### src/rtl/program_loader.sv
// Receives a byte stream (16-bit word count header followed by little-endian words)
// and writes it into instruction memory, holding the core in reset until the image is complete.
module program_loader #(
    parameter int unsigned DEPTH_WORDS = 64,
    parameter logic [31:0] BASE_ADDR   = 32'h0000_0000
) (
    input  logic        clk,
    input  logic        areset,
    input  logic        start,
    input  logic        byte_valid,
    input  logic [7:0]  byte_data,
    output logic        byte_ready,
    output logic        imem_we,
    output logic [31:0] imem_addr,
    output logic [31:0] imem_wd,
    output logic        core_hold,
    output logic        busy,
    output logic        done,
    output logic        error
);

    localparam int IDXW = $clog2(DEPTH_WORDS + 1);

    typedef enum logic [2:0] {
        IDLE,
        HDR0,
        HDR1,
        DATA,
        DONE,
        ERR
    } LoaderState;

    LoaderState state, stateNext;

    logic [7:0]      countLow;
    logic [15:0]     wordCount;
    logic [IDXW-1:0] wordIndex;
    logic [1:0]      lane;
    logic [23:0]     assembly;
    logic [15:0]     headerCount;
    logic            headerBad;
    logic            lastWord;
    logic            acceptState;
    logic            transfer;

    assign acceptState = (state == HDR0) || (state == HDR1) || (state == DATA);
    assign byte_ready  = acceptState;
    assign busy        = acceptState;
    assign done        = (state == DONE);
    assign error       = (state == ERR);
    assign transfer    = byte_valid && acceptState;

    assign headerCount = {byte_data, countLow};
    assign headerBad   = (headerCount == 16'd0) || (32'(headerCount) > DEPTH_WORDS);
    assign lastWord    = (32'(wordIndex) + 32'd1) == 32'(wordCount);

    always_ff @(posedge clk) begin
        if (areset) begin
            state <= IDLE;
        end else begin
            state <= stateNext;
        end
    end

    always_comb begin
        stateNext = state;
        case (state)
            IDLE, DONE, ERR: begin
                if (start) stateNext = HDR0;
            end
            HDR0: begin
                if (transfer) stateNext = HDR1;
            end
            HDR1: begin
                if (transfer) stateNext = headerBad ? ERR : DATA;
            end
            DATA: begin
                // The final write is issued on the same edge that enters DONE
                if (transfer && (lane == 2'd3) && lastWord) stateNext = DONE;
            end
            default: stateNext = IDLE;
        endcase
    end

    always_ff @(posedge clk) begin
        if (areset) begin
            countLow  <= '0;
            wordCount <= '0;
            wordIndex <= '0;
            lane      <= '0;
            assembly  <= '0;
            imem_we   <= 1'b0;
            imem_addr <= BASE_ADDR;
            imem_wd   <= '0;
            core_hold <= 1'b1;
        end else begin
            imem_we <= 1'b0;
            case (state)
                IDLE, DONE, ERR: begin
                    // Hold stays asserted through the final write cycle, then drops
                    if (start) begin
                        core_hold <= 1'b1;
                        wordIndex <= '0;
                        lane      <= '0;
                    end else if (state == DONE) begin
                        core_hold <= 1'b0;
                    end
                end
                HDR0: begin
                    if (transfer) countLow <= byte_data;
                end
                HDR1: begin
                    if (transfer) begin
                        wordCount <= headerCount;
                        wordIndex <= '0;
                        lane      <= '0;
                    end
                end
                DATA: begin
                    if (transfer) begin
                        lane <= lane + 2'd1;
                        case (lane)
                            2'd0: assembly[7:0]   <= byte_data;
                            2'd1: assembly[15:8]  <= byte_data;
                            2'd2: assembly[23:16] <= byte_data;
                            default: begin
                                imem_we   <= 1'b1;
                                imem_wd   <= {byte_data, assembly};
                                imem_addr <= BASE_ADDR + (32'(wordIndex) << 2);
                                wordIndex <= wordIndex + 1'b1;
                            end
                        endcase
                    end
                end
                default: ;
            endcase
        end
    end

endmodule

### config.mk
export PLATFORM = asap7
export DESIGN_NAME = program_loader
export DESIGN_NICKNAME = d
export VERILOG_FILES = /design/src/rtl/program_loader.sv
export SDC_FILE = /design/constraint.sdc
export NUM_CORES = 1
export LEC_CHECK = 0
export ABC_AREA = 1
export BUFFER_PORTS_ARGS = -buffer_cell BUFx2_ASAP7_75t_R
export CAP_MARGIN = 15
export CORE_ASPECT_RATIO = 0.5
export CORE_MARGIN = 1.5
export CORE_UTILIZATION = 40
export CORNER = BC
export DETAILED_ROUTE_END_ITERATION = 8
export PLACE_DENSITY = 0.69
export SLEW_MARGIN = 20
export SYNTH_ARGS = -nofsm -noshare
export SYNTH_HDL_FRONTEND = slang
export SYNTH_SLANG_ARGS = --single-unit
### constraint.sdc
# times in ps, capacitances in fF
create_clock -name clk -period 280 [get_ports clk]
set_clock_uncertainty 5 [all_clocks]
set_input_delay 14 -clock clk [delete_from_list [all_inputs] [get_ports clk]]
set_output_delay 14 -clock clk [all_outputs]
set_load 3 [all_outputs]
==> results of run 1 <==
[layer usage]
| metal | share of wire | vias up | routed length, um |
|---|---|---|---|
| M3 | 0.44 | 225 | 565 |
| M1 | - | 1858 | - |
| M7 | 0 | - | 0 |
| M5 | 0.042 | 0 | 54 |
| M2 | 0.44 | 2420 | 563 |
| M6 | 0 | 0 | 0 |
| M4 | 0.072 | 65 | 92 |
[sequential cells by signal, indices dropped and copies added, names as in the netlist]
signal and count:
wordIndex 7, countLow 8, lane 2, assembly 24, imem_we 1, imem_wd 32
wordCount 16, imem_addr 7, state 3, core_hold 1
[final cells by class]
cell class,instances,area share
multi-input cells,287,0.389
flip-flops and latches,101,0.383
repair buffers,93,0.0902
inverters,112,0.0644
well taps,66,0.0250
clock buffers,10,0.0176
clock inverters,6,0.0169
tie cells,25,0.0142
[worst max path at each step]
stage / from / end / slack (ps) / cells past startpoint
floorplan: wordIndex[1]$_SDFFE_PP0P_ / state[2]$_SDFFE_PP0P_ / 65 / 10
global placement: wordIndex[0]$_SDFFE_PP0P_ / state[2]$_SDFFE_PP0P_ / 45 / 10
detailed placement: wordIndex[0]$_SDFFE_PP0P_ / state[2]$_SDFFE_PP0P_ / 44 / 10
CTS: wordIndex[0]$_SDFFE_PP0P_ / state[1]$_SDFFE_PP0P_ / 45 / 10
global route: wordIndex[0]$_SDFFE_PP0P_ / state[2]$_SDFFE_PP0P_ / 36 / 10
finish: wordIndex[0]$_SDFFE_PP0P_ / state[1]$_SDFFE_PP0P_ / 45 / 10
[cells by family after synthesis]
| group | count (synthesis) | share of synthesized area |
|---|---|---|
| buffers and inverters | 170 | 0.137 |
| AOI/OAI and AO/OA | 157 | 0.248 |
| and+or+nand+nor | 122 | 0.168 |
| DFF | 101 | 0.427 |
| xor gates and xnor gates | 8 | 0.0190 |
| other | 1 | 0.000635 |
[layout by cell type (no fill, tap or decap), drive strengths merged]
cell / Yosys / layout
INV: 112 / 115
BUF: 58 / 103
DFFHQN: 101 / 101
OA21: 80 / 80
NAND2: 72 / 72
OA211: 49 / 49
NOR2: 26 / 26
TIELO: 1 / 25
OAI21: 10 / 10
AOI21: 6 / 6
AND3: 6 / 6
AND2: 6 / 6
XOR2: 6 / 6
AO21: 5 / 5
NAND3: 5 / 5
AO32: 5 / 5
NOR3: 3 / 3
CKINVDC: 0 / 3
OAI22: 2 / 2
XNOR2: 2 / 2
OR4: 2 / 2
OR2: 1 / 1
AND4: 1 / 1
[through the flow]
stage	setup WS, ps	power [W]	instances	hold WS (ps)
6_report	45.2	0.00137	700	1.96
5_1_grt	36.5	0.00141	700	0.641
4_1_cts	45.2	0.00137	700	1.06
3_5_place_dp	44.4	0.00102	654	26.7
3_3_place_gp	44.9	0.00102	654	26.5
2_1_floorplan	65.2	0.000993	583	12.6
[worst max-delay path: stages, from the launching register on]
cell      delay, ps
DFFHQNx1         62
NOR2x2           28
NAND2x2          19
XOR2x1           20
XOR2x2           29
NAND2x2           8
NOR2x1            9
NAND2x1           8
OAI21x1          16
NOR2x1           11
NOR2x1            9
[repair_timing]
action | CTS | global route
endpoints found under the setup margin | 0 | 0
endpoints found under the hold margin | 19 | 0
hold buffers | 30 | 0
[power by group]
| part | switching [W] | internal, W |
|---|---|---|
| Clock | 0.000217 | 0.000147 |
| Sequential | 0.0000393 | 0.000611 |
| Combinational | 0.000215 | 0.000141 |
| Total | 0.000471 | 0.000900 |
==> impl_metrics.ini, run 1 <==
[global_route]
grt_pass1_wl_um = 2070
grt_overflow_total = 0
first_global_vias = 4327
grt_max_degree = 52
use_m4 = 0.0193
use_m3 = 0.113
use_m2 = 0.143
top_usage_layer = M2
grt_usage = 0.0603

[worst_setup_path]
crit_fanout = 7
rrSetupSlack_ps = 45
end_kind = flop
crit_path_start_kind = flop
crit_type = reg2reg
r2r_cells = 10
reg2reg_to = state[1]$_SDFFE_PP0P_
required_ps = 317
cp.arrival_ps = 272
reg2reg_from = wordIndex[0]$_SDFFE_PP0P_

[drt]
drtPass1Iterations = 2
ant_nets = 0
wl_um = 1280
vias = 4568
vias_per_cell = 6.53
drt_iter0_drc = 79
post-route-drc-count = 0
wl_per_cell_um = 1.82

[yosys]
avgSynthCellArea_um2 = 0.123
synthCells = 559
yosysWarnings = 1
ys.flop_type = DFFHQNx1
yosysMostFrequentCell = INVx1
yosys.area.top_type = DFFHQNx1
synthDistinctLibCells = 30
async_reset_ff_frac = 0
synth.top_cell.area_share = 0.427
synth_commonest_cells = 110 x INVx1, 101 x DFFHQNx1, 80 x OA21x2
synthTopCellsByArea = DFFHQNx1 43%, OA21x2 12%, NAND2x1 8.6%
ys_seq_area_frac = 0.427
syn_area_um2 = 68.9
ys_ff_latch = 101

[cells_and_area]
drive_gt1_frac = 0.409
finish.utilization = 0.466
syn_to_final_growth_pct = 11.7
nets = 641
final_area_um2 = 77.0
multi_input_area_um2 = 30.0
diodes = 0
num-fill-cells = 868
register_area_um2 = 29.5

[min_path]
hold_start = byte_data[4]
min_path_cells = 4
worstHoldEndpoint = wordCount[12]$_SDFFE_PP0P_
hold_class = in2reg

[sta]
rsz0062_at_grt = false
slew_headroom = 0.688
hold_viol_final = 0
timing.fmax_mhz = 4260
setup_violations = 0
fin_tns_setup_ps = 0
min_period_over_period = 0.839
fin_crit_ps = 235
worst_pin_slew_ps = 99.8
slew_violations = 0

[die]
rows = 33
coreArea_um2 = 165
io_pins = 82
die_area_um2 = 265
initial_core_util = 0.418
die_w_um = 21.6
fp.dieH_um = 12.3

[clock_network]
clkSinkCount = 101
cts_made_buffers = 9
clkLatencyLatePin_ps = 51
cts_htree_levels = 3
path_clk_slew_ps = 25
cts-root-buf = BUFx4
cts_resized = 0
clock_path_buffers = 2
cts_setup_buffers = 0
cts_tree = built

[flow_run]
maxCapViolCount = 0

[outcome]
status = completed

[power_and_ir_drop]
vdd_drop_max_uv = 4110
power.leakage_nw = 52.7
p_per_area_nw_per_um2 = 17800

[placement]
io_buffers = 56
placed_cell_area_um2 = 72.1
hpwlAfterDp_um = 916
place.gp.congestion = 0.538
Note: power is estimated with default switching activity, not from simulation.
==> run 2: changes to the inputs <==
Clock period 280 ps to 241 ps, I/O delays scaled along.
==> impl_metrics.ini, run 2 (synthesis gave the netlist of run 1 again) <==
[sta]
worst_pin_slew_ps = 88.9
rsz0062_at_grt = false
slew_headroom = 0.722
slew_violations = 0
timing.fmax_mhz = 4460
setup_violations = 0
fin_tns_setup_ps = 0
fin_crit_ps = 224
hold_viol_final = 0
min_period_over_period = 0.930

[clock_network]
cts_htree_levels = 3
clkLatencyLatePin_ps = 51
cts_setup_buffers = 0
clkSinkCount = 101
path_clk_slew_ps = 23
cts_tree = built
cts_resized = 0
cts-root-buf = BUFx4
cts_made_buffers = 9
clock_path_buffers = 2

[flow_run]
maxCapViolCount = 0

[placement]
io_buffers = 56
hpwlAfterDp_um = 938
placed_cell_area_um2 = 72.9
place.gp.congestion = 0.553

[drt]
wl_m3_um = 576
m4_wirelength_um = 110
drtPass1Iterations = 4
drt_iter0_drc = 75
ant_nets = 0
wl_m2_um = 545
wl_um = 1290
wl_per_cell_um = 1.80
vias_per_cell = 6.53
post-route-drc-count = 0
vias = 4666

[cells_and_area]
largest_reg_flops = 32
num-fill-cells = 871
top_register = imem_wd
largestRegisters = imem_wd: 32 flops, assembly: 24 flops, wordCount: 16 flops
drive_gt1_frac = 0.422
syn_to_final_growth_pct = 13.2
nets = 656
layout_commonest_cell = INVx1
diodes = 0
final_area_um2 = 78.0
layout_common_cells = 109 x INVx1, 101 x DFFHQNx1, 95 x BUFx2

[outcome]
status = completed

[worst_setup_path]
required_ps = 278
cp.arrival_ps = 261
crit_type = reg2reg
crit_path_start_kind = flop
crit_fanout = 24
end_kind = flop

[global_route]
grt_max_degree = 39
grt_pass1_wl_um = 2070
grt_usage = 0.0602
grt_overflow_total = 0
first_global_vias = 4265

[min_path]
hold_class = in2reg

[power_and_ir_drop]
pwr-share-clk = 0.264
vdd_drop_max_uv = 4650
power.leakage_nw = 54.2
switching_share = 0.331
seqPwrFrac = 0.468
power_frac_comb = 0.268
p_per_area_nw_per_um2 = 20600
switching_power_w = 0.000531
p_int_w = 0.00107

[die]
initial_core_util = 0.418
die_area_um2 = 265
io_pins = 82
rows = 33
die_w_um = 21.6
coreArea_um2 = 165
fp.dieH_um = 12.3
-- run 2: cell count changes in the layout (fill, tap and decap cells not counted) --
| cell | before | now |
|---|---|---|
| INVx3 | 1 | 2 |
| BUFx6f | 1 | 4 |
| BUFx3 | 6 | 10 |
| INVx5 | 3 | 1 |
| BUFx12 | 0 | 1 |
| BUFx2 | 86 | 95 |
| CKINVDCx5p33 | 1 | 0 |
| CKINVDCx8 | 1 | 0 |
| INVx6 | 0 | 1 |
-- run 2: critical path, cell delays in order, from the launching register on --
cell and delay [ps]:
DFFHQNx1 66, NOR2x1 20, BUFx3 19, AND3x1 15, INVx1 25, BUFx6f 24, OA21x2 21, BUFx2 12
-- run 2: final cells by class --
| cell class | instances | area [um2] | area share |
|---|---|---|---|
| flip-flops and latches | 101 | 29.5 | 0.378 |
| inverters | 112 | 4.96 | 0.0636 |
| repair buffers | 108 | 8.31 | 0.107 |
| well taps | 66 | 1.92 | 0.0247 |
| multi-input cells | 287 | 30.0 | 0.384 |
| tie cells | 25 | 1.09 | 0.0140 |
| clock inverters | 4 | 0.642 | 0.00822 |
| clock buffers | 12 | 1.66 | 0.0213 |
-- run 2: path summary, 6_finish.rpt --
| path | start | end | slack (ps) | cells past startpoint |
|---|---|---|---|---|
| setup / recovery | state[1]$_SDFFE_PP0P_ | imem_wd[24]$_SDFFE_PP0P_ | 17 | 7 |
| hold / removal | byte_valid | lane[0]$_SDFFE_PP0P_ | 5 | 3 |
| setup reg to reg | state[1]$_SDFFE_PP0P_ | imem_wd[24]$_SDFFE_PP0P_ | 17 | 7 |
| hold reg to reg | assembly[12]$_SDFFE_PP0P_ | imem_wd[12]$_SDFFE_PP0P_ | 38 | 2 |
-- run 2: repair_timing --
item | in CTS | in global routing
endpoints found under the hold margin | 18 | 4
setup endpoints to repair | 0 | 0
hold buffers | 34 | 4
-- run 2: per-layer routing --
metal	vias to the layer above	track usage	share of wire
M6	0	0	0
M1	1888	-	-
M4	66	0.0203	0.085
M3	226	0.113	0.45
M2	2486	0.141	0.42
M7	-	0	0
M5	0	0.0203	0.043
-- run 2: power groups by stage --
stage | sequential [W] | combinational (W) | clock, W
6_report | 0.000751 | 0.000431 | 0.000424
5_1_grt | 0.000754 | 0.000455 | 0.000444
4_1_cts | 0.000751 | 0.000430 | 0.000428
3_5_place_dp | 0.000778 | 0.000416 | 0
3_3_place_gp | 0.000778 | 0.000413 | 0
2_1_floorplan | 0.000764 | 0.000390 | 0
-- run 2: metrics by stage --
stage	std cells	total power, W	utilization	hold WS, ps	worst slack [ps]
2_1_floorplan	583	0.00115	-	10.6	26.2
3_3_place_gp	661	0.00119	0.442	24.8	21.8
3_5_place_dp	661	0.00119	0.442	25.1	19.4
4_1_cts	711	0.00161	0.471	0.0719	20.7
5_1_grt	715	0.00165	0.473	3.37	10.4
6_report	715	0.00161	0.473	5.29	17.0
==> run 3: changes to the inputs <==
Settings changed: PLACE_DENSITY 0.69 to 0.63, REMOVE_ABC_BUFFERS set to 1.
==> impl_metrics.ini, run 3 (synthesis gave the netlist of run 1 again) <==
[sta]
layout_setup_ws_ps = 16.3
slew_headroom = 0.761
whs_ps = 1.13
hold_viol_final = 0
worst_pin_slew_ps = 76.6
min_period_over_period = 0.932
slew_violations = 0
setup_violations = 0
rsz0062_at_grt = false
timing.fmax_mhz = 4450
fin_tns_setup_ps = 0
fin_crit_ps = 225

[drt]
wl_um = 1300
wl_m3_um = 578
m4_wirelength_um = 92
drt_iter0_drc = 120
vias_per_cell = 6.50
ant_nets = 0
vias = 4600
wl_m2_um = 572
post-route-drc-count = 0
drtPass1Iterations = 4
wl_per_cell_um = 1.84

[die]
coreArea_um2 = 165
die_area_um2 = 265
fp.dieH_um = 12.3
initial_core_util = 0.418
die_w_um = 21.6
rows = 33
io_pins = 82

[cells_and_area]
largest_reg_flops = 32
layout_common_cells = 109 x INVx1, 100 x DFFHQNx1, 89 x BUFx2
syn_to_final_growth_pct = 11.8
drive_gt1_frac = 0.417
diodes = 0
largestRegisters = imem_wd: 32 flops, assembly: 24 flops, wordCount: 16 flops
num-fill-cells = 847
top_register = imem_wd
layout_commonest_cell = INVx1
nets = 649

[clock_network]
cts_tree = built
clock_path_buffers = 2
cts_made_buffers = 9
cts_setup_buffers = 0
clkLatencyLatePin_ps = 50
path_clk_slew_ps = 24
cts-root-buf = BUFx4
cts_htree_levels = 3
clkSinkCount = 101

[power_and_ir_drop]
vdd_drop_max_uv = 4280
power.leakage_nw = 53.4
p_per_area_nw_per_um2 = 19900

[flow_run]
maxCapViolCount = 0

[worst_setup_path]
crit_path_start_kind = flop
reg2reg_to = imem_wd[24]$_SDFFE_PP0P_
reg2reg_from = state[1]$_SDFFE_PP0P_
required_ps = 279
rrSetupSlack_ps = 16
end_kind = flop
crit_fanout = 13
cp.arrival_ps = 263
r2r_cells = 6
crit_type = reg2reg

[global_route]
grt_max_degree = 43
grt_usage = 0.0607
grt_pass1_wl_um = 2090
first_global_vias = 4210
grt_overflow_total = 0

[min_path]
worstHoldEndpoint = wordCount[14]$_SDFFE_PP0P_
hold_start = byte_data[6]
hold_class = in2reg
min_path_cells = 4

[placement]
place_ws_ps = 19.0
io_buffers = 56
hpwlAfterDp_um = 894
place.gp.congestion = 0.531

[outcome]
status = completed
## run 3: cell count changes in the layout (fill, tap and decap cells not counted), sizes merged
| cell | delta |
|---|---|
| INV | +2 |
| BUF | -9 |
## run 3: worst max-delay path by stage
stage | depth (start not counted) | to | startpoint
final | 6 | imem_wd[24]$_SDFFE_PP0P_ | state[1]$_SDFFE_PP0P_
after global routing | 7 | imem_wd[27]$_SDFFE_PP0P_ | state[2]$_SDFFE_PP0P_
after CTS | 6 | imem_wd[27]$_SDFFE_PP0P_ | state[1]$_SDFFE_PP0P_
after detailed placement | 7 | state[2]$_SDFFE_PP0P_ | wordIndex[2]$_SDFFE_PP0P_
after global placement | 7 | state[1]$_SDFFE_PP0P_ | wordIndex[2]$_SDFFE_PP0P_
after floorplan | 6 | imem_addr[2]$_SDFFE_PP0P_ | state[0]$_SDFFE_PP0P_
## run 3: cell type report
cell class              instances  area, um2  share of cell area
clock buffers                  10      0.991              0.0129
clock inverters                 6      0.846              0.0110
inverters                     112       4.96              0.0644
multi-input cells             287       30.0               0.389
flip-flops and latches        101       29.5               0.383
well taps                      66       1.92              0.0250
tie cells                      25       1.09              0.0142
repair buffers                101       7.79               0.101
## run 3: through the flow
step                      cells  utilization  power [W]  instance area [um2]
final                       708        0.467    0.00154                 77.0
after global routing        708        0.467    0.00159                 77.0
after CTS                   707        0.466    0.00154                 76.9
after detailed placement    660        0.441    0.00119                 72.8
after global placement      660        0.441    0.00119                 72.8
after floorplan             525            -    0.00113                 65.4
## run 3: critical path: stages (launching register included)
cell and delay [ps]:
DFFHQNx2 62, NOR2x1 21, AND3x1 45, BUFx3 30
OA21x2 21, OA21x2 16, BUFx2 12
## run 3: metal layers
| metal | vias to the layer above | track usage | share of wire |
|---|---|---|---|
| M5 | 0 | 0.0190 | 0.045 |
| M7 | - | 0 | 0 |
| M6 | 0 | 0 | 0 |
| M3 | 204 | 0.112 | 0.44 |
| M4 | 66 | 0.0216 | 0.071 |
| M2 | 2455 | 0.144 | 0.44 |
| M1 | 1875 | - | - |
## run 3: report_power, final
part	switching [W]	internal, W	leakage (nW)
sequential	0.0000412	0.000711	16.6
combinational	0.000254	0.000169	35.5
clock	0.000241	0.000119	1.29
total	0.000536	0.000999	53.4
## run 3: timing repair
item                                    in CTS  in global routing
gates resized for setup                      0                  1
hold endpoints to repair                    20                  1
endpoints found under the setup margin       0                  1
hold buffers                                31                  1
